`src/rtl/fetch_unit_pkg.sv`:
```
// -----------------------------------------------------------------------------
// fetch_unit_pkg
// Shared CPU definitions used by the fetch stage and the Q1/Q2 pipeline
// register: datapath width, the canonical NOP, the fetch FSM encoding, the
// fetch-buffer entry layout and a word-alignment helper.
// -----------------------------------------------------------------------------
package fetch_unit_pkg;

  localparam int XLEN = 32;

  // addi x0,x0,0 -- also the reset value of the Q1/Q2 instruction register.
  localparam logic [XLEN-1:0] NOP_INSTR = 32'h0000_0013;

  typedef enum logic [1:0] {
    FETCH_REQ   = 2'd0,  // ready to issue a request at fetch_pc
    FETCH_WAIT  = 2'd1,  // request accepted, response pending
    FETCH_DRAIN = 2'd2   // response pending but already invalidated by a redirect
  } fetch_state_e;

  typedef struct packed {
    logic [XLEN-1:0] instr;
    logic [XLEN-1:0] pc;
    logic [XLEN-1:0] pc_incr;
  } fetch_entry_t;

  // Instruction fetches are word aligned; the low address bits are dropped.
  function automatic logic [XLEN-1:0] word_align(input logic [XLEN-1:0] addr);
    return {addr[XLEN-1:2], 2'b00};
  endfunction

endpackage

```
`src/rtl/fetch_buf.sv`:
```
// -----------------------------------------------------------------------------
// fetch_buf
// One-entry holding register between instruction memory and decode. Outputs
// come straight from the register. An empty entry drives NOP_INSTR while the
// PC fields keep their last values.
//
// Ports:
//   clk, rst      clock, asynchronous active-high reset
//   load_i        capture entry_i (a response for the current fetch)
//   flush_i       discard the entry (redirect); wins over load and consume
//   stall_i       decode not accepting; a valid entry is held
//   entry_i       {instr, pc, pc_incr} to capture
//   valid_o       entry holds a valid fetch
//   entry_o       current entry (instr = NOP_INSTR when !valid_o)
// -----------------------------------------------------------------------------
module fetch_buf #(
  parameter logic [fetch_unit_pkg::XLEN-1:0] NOP_INSTR = fetch_unit_pkg::NOP_INSTR
) (
  input  logic                        clk,
  input  logic                        rst,
  input  logic                        load_i,
  input  logic                        flush_i,
  input  logic                        stall_i,
  input  fetch_unit_pkg::fetch_entry_t entry_i,
  output logic                        valid_o,
  output fetch_unit_pkg::fetch_entry_t entry_o
);
  import fetch_unit_pkg::*;

  logic         valid_q, valid_d;
  fetch_entry_t entry_q, entry_d;
  logic         consume;

  // The entry leaves whenever decode takes it.
  assign consume = valid_q && !stall_i;

  always_comb begin
    // NOTE: every signal written here gets a default first, so no path can
    // leave it unassigned and infer a latch.
    valid_d = valid_q;
    entry_d = entry_q;
    if (flush_i) begin
      valid_d       = 1'b0;
      entry_d.instr = NOP_INSTR;
    end else if (load_i) begin
      valid_d = 1'b1;
      entry_d = entry_i;
    end else if (consume) begin
      valid_d       = 1'b0;
      entry_d.instr = NOP_INSTR;
    end
  end

  // NOTE: the single-entry register is control-visible output state, so it is
  // reset to a defined NOP/zero value rather than left uninitialised.
  always_ff @(posedge clk or posedge rst) begin
    if (rst) begin
      valid_q <= 1'b0;
      entry_q <= '{instr: NOP_INSTR, pc: '0, pc_incr: '0};
    end else begin
      // NOTE: sequential state uses non-blocking assignment so every register
      // samples pre-edge values regardless of statement order.
      valid_q <= valid_d;
      entry_q <= entry_d;
    end
  end

  assign valid_o = valid_q;
  assign entry_o = entry_q;

endmodule

```
`src/rtl/fetch_unit.sv`:
```
// -----------------------------------------------------------------------------
// fetch_unit
// Q1 instruction fetch. Keeps the fetch PC, issues one word read at a time to
// instruction memory, and presents the fetched instruction with its PC and
// PC+4 to decode through a one-entry buffer. A redirect discards both the
// buffered instruction and any response still in flight.
//
// Ports:
//   clk, rst                   clock, asynchronous active-high reset
//   imem_req_valid/ready/addr  request channel (addr = fetch PC)
//   imem_rsp_valid/data        response channel, never backpressured
//   stall                      decode holding; outputs frozen
//   redirect, redirect_pc      taken branch/jump target
//   fetch_valid                outputs carry a valid fetch
//   instr_op, pc_op, pc_incr_op  instruction, its address, address + 4
// -----------------------------------------------------------------------------
module fetch_unit #(
  parameter logic [fetch_unit_pkg::XLEN-1:0] RESET_PC  = 32'h0000_0000,
  parameter logic [fetch_unit_pkg::XLEN-1:0] NOP_INSTR = fetch_unit_pkg::NOP_INSTR
) (
  input  logic                            clk,
  input  logic                            rst,
  output logic                            imem_req_valid,
  input  logic                            imem_req_ready,
  output logic [fetch_unit_pkg::XLEN-1:0] imem_req_addr,
  input  logic                            imem_rsp_valid,
  input  logic [fetch_unit_pkg::XLEN-1:0] imem_rsp_data,
  input  logic                            stall,
  input  logic                            redirect,
  input  logic [fetch_unit_pkg::XLEN-1:0] redirect_pc,
  output logic                            fetch_valid,
  output logic [fetch_unit_pkg::XLEN-1:0] instr_op,
  output logic [fetch_unit_pkg::XLEN-1:0] pc_op,
  output logic [fetch_unit_pkg::XLEN-1:0] pc_incr_op
);
  import fetch_unit_pkg::*;

  fetch_state_e    state_q, state_d;
  logic [XLEN-1:0] fetch_pc_q, fetch_pc_d;
  logic [XLEN-1:0] fetch_pc_incr;
  logic [XLEN-1:0] redirect_target;
  logic            buf_valid;
  logic            buf_load;
  logic            can_issue;
  logic            handshake;
  fetch_entry_t    load_entry, buf_entry;

  // Only issue when the buffer will be free by the time the response lands:
  // either it is empty or decode takes it this cycle. This is why a response
  // never meets a full buffer.
  assign can_issue       = !buf_valid || !stall;
  assign imem_req_valid  = !rst && (state_q == FETCH_REQ) && can_issue;
  assign imem_req_addr   = fetch_pc_q;
  assign handshake       = imem_req_valid && imem_req_ready;
  assign fetch_pc_incr   = fetch_pc_q + 32'd4;  // wraps modulo 2^32
  assign redirect_target = word_align(redirect_pc);
  assign load_entry      = '{instr: imem_rsp_data, pc: fetch_pc_q, pc_incr: fetch_pc_incr};

  always_comb begin
    state_d    = state_q;
    fetch_pc_d = fetch_pc_q;
    buf_load   = 1'b0;
    unique case (state_q)
      FETCH_REQ: begin
        if (redirect) begin
          fetch_pc_d = redirect_target;
          // An accepted request for the old PC must still have its response drained.
          if (handshake) state_d = FETCH_DRAIN;
        end else if (handshake) begin
          state_d = FETCH_WAIT;
        end
      end
      FETCH_WAIT: begin
        if (imem_rsp_valid) begin
          state_d = FETCH_REQ;
          if (redirect) begin
            fetch_pc_d = redirect_target;
          end else begin
            fetch_pc_d = fetch_pc_incr;
            buf_load   = 1'b1;
          end
        end else if (redirect) begin
          fetch_pc_d = redirect_target;
          state_d    = FETCH_DRAIN;
        end
      end
      FETCH_DRAIN: begin
        if (redirect)       fetch_pc_d = redirect_target;
        if (imem_rsp_valid) state_d    = FETCH_REQ;
      end
      default: state_d = FETCH_REQ;
    endcase
  end

  always_ff @(posedge clk or posedge rst) begin
    if (rst) begin
      state_q    <= FETCH_REQ;
      fetch_pc_q <= RESET_PC;
    end else begin
      state_q    <= state_d;
      fetch_pc_q <= fetch_pc_d;
    end
  end

  fetch_buf #(
    .NOP_INSTR (NOP_INSTR)
  ) u_fetch_buf (
    .clk     (clk),
    .rst     (rst),
    .load_i  (buf_load),
    .flush_i (redirect),
    .stall_i (stall),
    .entry_i (load_entry),
    .valid_o (buf_valid),
    .entry_o (buf_entry)
  );

  assign fetch_valid = buf_valid;
  assign instr_op    = buf_entry.instr;
  assign pc_op       = buf_entry.pc;
  assign pc_incr_op  = buf_entry.pc_incr;

endmodule

```
`config.mk`:
```
export PLATFORM = ihp-sg13g2
export DESIGN_NAME = fetch_unit
export DESIGN_NICKNAME = d
export VERILOG_FILES = /design/src/rtl/fetch_unit_pkg.sv /design/src/rtl/fetch_buf.sv /design/src/rtl/fetch_unit.sv
export SDC_FILE = /design/constraint.sdc
export NUM_CORES = 1
export LEC_CHECK = 0
export ABC_AREA = 1
export BUFFER_PORTS_ARGS = -buffer_cell sg13g2_buf_2
export CAP_MARGIN = 40
export CORE_UTILIZATION = 45
export CTS_BUF_LIST = sg13g2_buf_2
export DETAILED_ROUTE_END_ITERATION = 6
export GPL_TIMING_DRIVEN = 0
export PLACE_DENSITY = 0.82
export RECOVER_POWER = 25
export SYNTH_ARGS = -nofsm -noshare
export SYNTH_HDL_FRONTEND = slang
export SYNTH_SLANG_ARGS = --single-unit
export TNS_END_PERCENT = 5
```
`constraint.sdc`:
```
create_clock -name clk -period 3.51 [get_ports clk]
set_clock_uncertainty 0.05 [all_clocks]
set_input_delay 0.1755 -clock clk [delete_from_list [all_inputs] [get_ports clk]]
set_output_delay 0.1755 -clock clk [all_outputs]
set_load 0.01 [all_outputs]
```
==> metrics.txt, run 1 <==
CTS tree=done; Top Family by Delay on Critical Path=simple AND/OR/NAND/NOR gates; post-placement cell area=12400 um^2; DR vias/cell=a little under 6; final setup vio count=0; Initial Util=46.3%; final net count=1056; post-synthesis compound-gate area fraction=~16%; Worst Tran Pin Value=between 400 and 500 ps; reg-to-reg endpoint=imem_req_addr[31]$_DFFE_PP0P_; YS warnings=1; worst skew pair latency=430 ps; synth unique cells=22; num rows=39; Layout Cells excl Fill=about 1000; CP bufs+invs=1; post-layout min period=2880 ps; Flop pwr share=63.2%; critical path depth in cells=15; Seq/Total Area, Yosys=61.4%; slew margin rel.=82.6%; Port Buf Inserts=between 150 and 200; slowest cell on the critical path=nand4_1; r2r setup slk=630 ps; drt wl/cell=29.8 um; Fmax=0.347 GHz; clock transition at the registers of the reported paths=50 ps; synthesized cell area=10300 um^2; CP Class=reg2reg; setup TNS=0 ps; Internal Power=3.22 mW; Die W=around 190 um; status=finished with violations; synthesized instance count=625; WL final=29300 um; CP Launch Point=imem_req_addr[3]$_DFFE_PP0P_; Starting DRT DRC Count=475; cell mode on critical path=nor3_2; commonest cells after routing, fill and taps aside=buf_2 (246), dfrbpq_1 (129), nand2_1 (114); Final Cycle Share=82.1%; vias in the first global route=5732; Worst path max stage delay=350 ps; clk root buf=buf_2; max-slew violation count=0; HP Class=in2reg; Critical Path Fanout Max=5; Syn Nets=695; RSZ-0062 raised after global routing=no; CP Launch Type=register; commonest non-fill, non-tap cell in the layout=buf_2; multiplexer area fraction after synthesis=0.176%; Ports=200; die area=roughly 35000 um^2; static leakage=606 nW; placed wire-length estimate=21700 um; crit end category=register; largest family of logic cells by synthesized area=compound AO/OA/AOI/OAI gates; Post-CTS Resized=0; r2r startpoint=imem_req_addr[3]$_DFFE_PP0P_; Hold Vio Cnt, Final=0; first-pass GRT wire length=42700 um; TritonCTS Buffers=49; Clock Path Buffers=3; GRT Overall Usage=11.1%; core region area=around 22000 um^2; Worst Setup EP=imem_req_addr[31]$_DFFE_PP0P_; well tap count=0; Final Instance Area=13900 um^2; Net Sw Frac=24.1%; antenna-violating nets left=0; initial antenna violation count=0; grt ovf=0; crit-path cells=nand2_2, nor3_2, nand4_1, nor3_2, nand4_1, buf_4, nor3_2, nand4_1, nor3_2, nand3_1, nor3_2, nand3_1, nand2_1, nand3_1, a21oi_2; Inst Count DP=871; Seq cells post-synth=129; Reg2Reg Depth=15; pin count of the biggest net entering global routing=17; Residual DRC=0; Net Switching=1.02 mW; Area Growth Syn to Fin=35.3%; CTS sink count=129; MaxCap Viol Count=0; DR pass1 iterations=4; IR drop worst, VDD=between 4 and 5 mV; max-fanout violation count=1; area of the multi-input gates=3100 um^2; fin util=62.7%; clock power share=15.2%; H-Tree Depth=5; share of cells above drive strength 1=26.3%; fillers=1139; part of the power in combinational logic=a little over a fifth; Overall Power=4.24 mW; failing checks=max-fanout violations; Die H=186 um; n_diodes=0; pwr dens=305 nW/um^2; xor/xnor cell area share of the yosys netlist=0.141%; Simple-Gate Fraction of Synth Area=between 10 and 15%; Req. time, crit path=3760 ps; Final Wtd Congestion=0.519; Vias=5837; syn avg cell area=roughly 16 um^2; Setup Buffers After CTS=0; CP arrival=3130 ps; Seq. cell area=6320 um^2
==> synth_stat cells (all sizes together) <==
library cell  count  area (um^2)
nand3            31          281
a21o              2         25.4
xnor2             1         14.5
and3              1         12.7
dfrbpq          129         6320
a21oi            30          278
nor2             16          116
nand2           117          860
a221oi            6         87.1
a22oi            25          271
mux2              1         18.1
nand4             6         65.3
o21ai           103          934
inv             111          610
buf              35          263
nor3              5         81.6
nand2b            6         54.4
==> routing by layer <==
metal / routed length [um] / vias up / share of wire [%] / track usage (%)
Metal5: 16 / - / 0.055 / 0
Metal2: 15300 / 2779 / 52 / 28.8
Metal3: 12600 / 202 / 43 / 16.9
Metal1: - / 2854 / - / -
Metal4: 1370 / 2 / 4.7 / 0
==> power groups by stage <==
stage               sequential, mW  clock, mW  combinational [mW]
detailed placement            2.70          0               0.877
global route                  2.71      0.704                1.01
global placement              2.70          0               0.846
finish                        2.68      0.644               0.920
floorplan                     2.78          0               0.308
CTS                           2.68      0.634               0.924
==> cells by family (layout without fill, tap and decap cells) <==
group           Yosys count  after routing
xor+xnor                  1              1
simple gates            182            182
flops                   129            129
compound gates          166            166
mux                       1              1
buf+inv                 146            506
==> worst min-delay path: stages <==
cell     delay [ps]
buf_2            50
nand2_1          60
nand4_1          60
o21ai_1          50
o21ai_1          40
==> worst min path at each step <==
| stage | slack [ps] | cells past startpoint | to | start |
|---|---|---|---|---|
| 2_1_floorplan | 210 | 2 | imem_req_addr[0]$_DFFE_PP0P_ | imem_req_addr[0]$_DFFE_PP0P_ |
| 3_3_place_gp | 230 | 2 | u_fetch_buf.entry_o[60]$_DFFE_PP0P_ | u_fetch_buf.entry_o[60]$_DFFE_PP0P_ |
| 3_5_place_dp | 230 | 2 | imem_req_addr[0]$_DFFE_PP0P_ | imem_req_addr[0]$_DFFE_PP0P_ |
| 4_1_cts | 4 | 5 | imem_req_addr[30]$_DFFE_PP0P_ | redirect_pc[30] |
| 5_1_grt | 9 | 5 | imem_req_addr[19]$_DFFE_PP0P_ | redirect_pc[19] |
| 6_report | 30 | 5 | imem_req_addr[19]$_DFFE_PP0P_ | redirect_pc[19] |
==> timing repair <==
item	4_1_cts	5_1_grt
hold buffers	60	4
endpoints found under the hold margin	60	4
setup endpoints to repair	0	0
==> registers in the layout (all words and copies together), names as in the netlist <==
signal / flops
imem_req_addr: 32
state_q: 2
u_fetch_buf.entry_o: 94
u_fetch_buf.valid_o: 1
==> metrics by stage <==
stage                     setup slack [ps]  hold slack (ps)
after floorplan                        620              214
after global placement                -157              227
after detailed placement               729              228
after CTS                              710             3.84
after global routing                   331             8.53
final                                  627             34.8
==> final cells by class <==
type	instances	share of cell area [%]
flip-flops and latches	129	45.4
repair buffers	310	22.9
multi-input cells	350	22.3
inverters	111	4.38
clock buffers	49	3.19
plain buffers	35	1.89
clock inverters	1	0.0391
(Power assumes the default switching activity.)
==> run 2: changes to the inputs <==
--- a/config.mk
+++ b/config.mk
@@ -5,14 +5,14 @@
 export SDC_FILE = /design/constraint.sdc
 export NUM_CORES = 1
 export LEC_CHECK = 0
-export ABC_AREA = 1
+export ABC_AREA = 0
 export BUFFER_PORTS_ARGS = -buffer_cell sg13g2_buf_2
 export CAP_MARGIN = 40
 export CORE_UTILIZATION = 45
 export CTS_BUF_LIST = sg13g2_buf_2
 export DETAILED_ROUTE_END_ITERATION = 6
 export GPL_TIMING_DRIVEN = 0
-export PLACE_DENSITY = 0.82
+export PLACE_DENSITY = 0.81
 export RECOVER_POWER = 25
 export SYNTH_ARGS = -nofsm -noshare
 export SYNTH_HDL_FRONTEND = slang
==> constraint.sdc (replaced) <==
create_clock -name clk -period 2.95 [get_ports clk]
set_clock_uncertainty 0.05 [all_clocks]
set_input_delay 0.1475 -clock clk [delete_from_list [all_inputs] [get_ports clk]]
set_output_delay 0.1475 -clock clk [all_outputs]
set_load 0.01 [all_outputs]
==> metrics.txt, run 2 <==
drt wl/cell=32.8 um (+10%); Post-CTS Resized=0 (unchanged); ys flop type=dfrbpq_1; commonest cells after routing, fill and taps aside=buf_2 (208), buf_1 (149), dfrbpq_1 (129); well tap count=0 (unchanged); CP arrival=2270 ps (-860 ps); TritonCTS Buffers=49 (unchanged); grt ovf=0 (unchanged); fin util=62.2% (-0.47 points); GRT Overall Usage=11.6% (+0.54 points); Starting DRT DRC Count=407 (-14%); Die H=191 um (+2.6%); DR pass1 iterations=5 (+1); Residual DRC=0 (unchanged); CTS sink count=129 (unchanged); synthesized cell area=11000 um^2 (+6.5%); Ports=200 (unchanged); Final Instance Area=14600 um^2 (+5.0%); core region area=23500 um^2 (+5.8%); clk root buf=buf_2; max-fanout violation count=1 (unchanged); Synth top cells by count=dfrbpq_1 (129), o21ai_1 (61), nand2_1 (57); status=finished with violations; max reg flops=94 (unchanged); slew margin rel.=84.6% (+2.0 points); n_diodes=0 (unchanged); Die W=191 um (+2.6%); antenna-violating nets left=0 (unchanged); num rows=40 (+2.6%); Critical Path Fanout Max=8 (+3); Seq cells post-synth=129 (unchanged); Final Wtd Congestion=0.598 (+15%); largest family of logic cells by synthesized area=simple AND/OR/NAND/NOR gates; top-area cell type share of the netlist area=57.7% (-3.7 points); Reg2Reg Depth=10 (-5); top-count cell post-synth=dfrbpq_1; share of cells above drive strength 1=22.7% (-3.6 points); syn avg cell area=18.2 um^2 (+10%); fillers=1193 (+4.7%); Area Growth Syn to Fin=33.5%; Port Buf Inserts=196 (unchanged); Seq/Total Area, Yosys=57.7% (-3.7 points); static leakage=654 nW (+8.0%); Final Cycle Share=68.6% (-14 points); first-pass GRT wire length=47000 um (+10%); vias in the first global route=6126 (+6.9%); Hold Vio Cnt, Final=0 (unchanged); Syn Nets=674 (-3.0%); clock transition at the registers of the reported paths=60 ps (about the same); Initial Util=46.6% (+0.30 points); Setup WS post-layout=926 ps (+299 ps); post-layout min period=2020 ps (-859 ps); Req. time, crit path=3190 ps (-570 ps); die area=36500 um^2 (+5.3%); failing checks=max-fanout violations; CTS tree=done; Worst Tran Pin Value=387 ps (-49.7 ps); Synth area leader=dfrbpq_1; r2r setup slk=930 ps (+300 ps); DR vias/cell=6.16 (+3.9%); reg-to-reg endpoint=u_fetch_buf.entry_o[13]$_DFFE_PP0P_; Simple-Gate Fraction of Synth Area=13.4% (-0.89 points); initial antenna violation count=0 (unchanged); CP Launch Point=state_q[1]$_DFFE_PP0P_; IR drop worst, VDD=4.67 mV (+4.0%); Synth area leaders=dfrbpq_1 (58%), o21ai_1 (5.0%), nand2_1 (3.8%); max-slew violation count=0 (unchanged); pin count of the biggest net entering global routing=17 (unchanged); post-synthesis compound-gate area fraction=13.2% (-2.3 points); pwr dens=312 nW/um^2 (+2.4%); CP Class=reg2reg; RSZ-0062 raised after global routing=no; xor/xnor cell area share of the yosys netlist=4.63% (+4.5 points); pre-CTS WS=956 ps (+227 ps); WL final=32000 um (+9.2%); synth unique cells=31 (+41%); HP Class=in2reg; YS warnings=1 (unchanged); Fmax=0.494 GHz (+42%); multiplexer area fraction after synthesis=3.31% (+3.1 points); hold slack=173 ps (+138 ps); final net count=1046 (-0.95%); r2r startpoint=state_q[1]$_DFFE_PP0P_; synthesized instance count=604 (-3.4%); Vias=6002 (+2.8%); final setup vio count=0 (unchanged); Clock Path Buffers=3 (unchanged); crit end category=register; CP Launch Type=register; commonest non-fill, non-tap cell in the layout=buf_2; H-Tree Depth=5 (unchanged); Worst Setup EP=u_fetch_buf.entry_o[13]$_DFFE_PP0P_; worst skew pair latency=430 ps (about the same); MaxCap Viol Count=0 (unchanged); post-placement cell area=13200 um^2 (+5.8%); placed wire-length estimate=23600 um (+8.8%)
-- run 2: layout make-up --
class,count,area [um^2],area share [%]
multi-input combinational,358,3790,25.9
clock buffer,49,445,3.04
sequential,129,6320,43.2
clock inverter,1,5.44,0.0372
timing repair buffer,321,3220,22.0
buffer,62,553,3.78
inverter,55,299,2.05
-- run 2: worst max-delay path, cell delays in order, from the launching register on --
cell,delay (ps)
dfrbpq_1,170
buf_1,140
nand3b_1,120
nand2b_1,80
buf_2,90
buf_1,190
buf_1,170
buf_1,270
buf_1,220
buf_1,260
o21ai_1,110
-- run 2: how the worst min path moves through the flow --
stage,startpoint,end,slack (ps),cells past startpoint
after floorplan,imem_rsp_data[0],u_fetch_buf.entry_o[64]$_DFFE_PP1P_,180,1
after global placement,u_fetch_buf.entry_o[34]$_DFFE_PP0P_,u_fetch_buf.entry_o[34]$_DFFE_PP0P_,220,2
after detailed placement,u_fetch_buf.entry_o[26]$_DFFE_PP0P_,u_fetch_buf.entry_o[26]$_DFFE_PP0P_,220,2
after CTS,rst,state_q[1]$_DFFE_PP0P_,3,5
after global routing,imem_rsp_data[4],u_fetch_buf.entry_o[68]$_DFFE_PP1P_,120,3
final,imem_rsp_data[0],u_fetch_buf.entry_o[64]$_DFFE_PP1P_,170,3
-- run 2: report_power, final --
group | total (mW) | internal [mW] | switching, mW
clock network | 0.783 | 0.327 | 0.456
registers | 2.95 | 2.82 | 0.130
logic | 0.834 | 0.389 | 0.444
total | 4.56 | 3.53 | 1.03
-- run 2: stage by stage --
stage	setup TNS, ps	total power, mW	std cells
final	0	4.56	975
after global routing	0	4.74	975
after CTS	0	4.59	973
after detailed placement	0	3.79	857
after global placement	-64020	3.76	800
after floorplan	0	3.34	604
-- run 2: kinds of logic (layout without fill, tap and decap cells) --
| logic type | count (synthesis) | in the layout |
|---|---|---|
| multiplexers | 20 | 20 |
| AND/OR/NAND/NOR | 164 | 164 |
| flip-flops | 129 | 129 |
| XOR/XNOR | 35 | 35 |
| buffers and inverters | 117 | 488 |
| AO/OA/AOI/OAI | 139 | 139 |
-- run 2: per-layer routing --
layer / vias up / GRT usage [%] / wire length, um
Metal5: - / 0 / 14
Metal4: 2 / 0.587 / 1700
Metal3: 276 / 18.7 / 14500
Metal2: 2829 / 28.3 / 15700
Metal1: 2895 / - / -
-- run 2: timing repair --
action	CTS	global route
hold buffers	66	2
setup buffers	0	0
hold endpoints to repair	65	2
==> run 3: changes to the inputs <==
==> constraint.sdc (replaced) <==
create_clock -name clk -period 1.88 [get_ports clk]
set_clock_uncertainty 0.05 [all_clocks]
set_input_delay 0.094 -clock clk [delete_from_list [all_inputs] [get_ports clk]]
set_output_delay 0.094 -clock clk [all_outputs]
set_load 0.01 [all_outputs]
==> metrics.txt, run 3 (same netlist as run 2, synthesis figures left out) <==
status=finished with violations; failing checks=max-fanout violations; Metal3 WL=14800 um (+1.5%); Vias=5981 (-0.35%); HP Class=in2reg; max-slew violation count=0 (unchanged); Die H=191 um (unchanged); antenna-violating nets left=0 (unchanged); slew margin rel.=83.6% (-0.92 points); clock transition at the registers of the reported paths=60 ps (about the same); worst hold path stage count=3 (unchanged); initial antenna violation count=0 (unchanged); MaxCap Viol Count=0 (unchanged); post-placement cell area=13200 um^2 (about the same); RSZ-0062 raised after global routing=no; fin util=62.6% (+0.35 points); Port Buf Inserts=196 (unchanged); Initial Util=46.6% (unchanged); final setup vio count=0 (unchanged); pwr dens=486 nW/um^2 (+56%); pin count of the biggest net entering global routing=17 (unchanged); Area Growth Syn to Fin=34.2%; num rows=40 (unchanged); well tap count=0 (unchanged); Layout Cells excl Fill=976 (+0.10%); DR pass1 iterations=4 (-1); worst skew pair latency=440 ps (about the same); crit end category=register; CP Launch Point=imem_req_addr[11]$_DFFE_PP0P_; CTS sink count=129 (unchanged); Worst Tran Pin Value=410 ps (+23.1 ps); Residual DRC=0 (unchanged); hold slack=118 ps (-55.2 ps); Overall Power=7.15 mW (+57%); WL final=31600 um (-1.4%); first-pass GRT wire length=46900 um (-0.23%); Metal2 wire length=15100 um (-4.0%); Reg2Reg Depth=10 (unchanged); grt ovf=0 (unchanged); share of cells above drive strength 1=25.0% (+2.3 points); Hold Vio Cnt, Final=0 (unchanged); CP Class=reg2reg; die area=36500 um^2 (unchanged); Fmax=0.578 GHz (+17%); Req. time, crit path=2120 ps (-1070 ps); CTS tree=done; Final Wtd Congestion=0.594 (-0.64%); n_diodes=0 (unchanged); Ports=200 (unchanged); max-fanout violation count=1 (unchanged); CP arrival=1970 ps (-300 ps); Critical Path Fanout Max=8 (unchanged); TritonCTS Buffers=49 (unchanged); IR drop worst, VDD=6.25 mV (+34%); GRT Overall Usage=11.5% (-0.13 points); vias in the first global route=6144 (+0.29%); core region area=23500 um^2 (unchanged); Die W=191 um (unchanged); Clock Path Buffers=3 (unchanged); commonest non-fill, non-tap cell in the layout=buf_2; routed length on Metal4=1680 um (-0.88%); placed wire-length estimate=23100 um (-2.3%); DR vias/cell=6.13 (-0.45%); Setup Buffers After CTS=0 (unchanged); commonest cells after routing, fill and taps aside=buf_2 (228), dfrbpq_1 (129), buf_1 (128); r2r startpoint=imem_req_addr[11]$_DFFE_PP0P_; Inst Count DP=857 (unchanged); Final Cycle Share=92.1% (+23 points); drt wl/cell=32.3 um (-1.5%); max reg flops=94 (unchanged); H-Tree Depth=5 (unchanged); static leakage=661 nW (+1.1%); Starting DRT DRC Count=365 (-10%); clk root buf=buf_2; post-layout min period=1730 ps (-293 ps); Final Instance Area=14700 um^2 (+0.56%); worst hold start=imem_rsp_data[4]; final net count=1047 (+0.096%); CP Launch Type=register
-- run 3: power by group --
group / internal, mW / total [mW] / switching, mW
Sequential: 4.42 / 4.62 / 0.202
Combinational: 0.624 / 1.31 / 0.689
Clock: 0.512 / 1.21 / 0.697
-- run 3: routing by layer --
| metal | global-route usage [%] | part of all wire [%] | vias to the layer above |
|---|---|---|---|
| Metal1 | - | - | 2906 |
| Metal2 | 27.2 | 48 | 2832 |
| Metal3 | 19.3 | 47 | 243 |
| Metal4 | 0.464 | 5.3 | 0 |
| Metal5 | 0 | 0 | - |
-- run 3: what timing repair did --
item,in CTS,in global routing
hold endpoints to repair,66,0
endpoints found under the setup margin,24,32
resized for setup,2,9
pin swaps,0,2
hold buffers,69,0
-- run 3: final cells by class --
type	count	area (um^2)
fillers	1147	8800
flip-flops and latches	129	6320
multi-input cells	358	3810
repair buffers	322	3280
plain buffers	62	555
clock buffers	49	445
inverters	55	299
clock inverters	1	5.44
-- run 3: per-stage QoR --
step | TNS (ps) | worst slack, ps
after floorplan | 0 | 399
after global placement | -8050 | -86.1
after detailed placement | -1240 | -121
after CTS | 0 | 2.43
after global routing | 0 | 37.5
final | 0 | 149
-- run 3: final timing paths --
kind / slack (ps) / end
setup reg to reg: 150 / imem_req_addr[27]$_DFFE_PP0P_
max in group asynchronous: 670 / imem_req_addr[0]$_DFFE_PP0P_
hold reg to reg: 240 / u_fetch_buf.entry_o[26]$_DFFE_PP0P_
setup / recovery: 150 / imem_req_addr[27]$_DFFE_PP0P_
hold / removal: 120 / u_fetch_buf.entry_o[68]$_DFFE_PP1P_
min in group asynchronous: 410 / u_fetch_buf.entry_o[50]$_DFFE_PP0P_
-- run 3: critical path: stages (launching register included) --
cell	delay (ps)
dfrbpq_1	210
buf_4	100
buf_2	120
nand3_1	90
buf_2	120
or4_1	250
buf_2	110
buf_2	140
nor4_2	170
xnor2_1	140
o21ai_1	100
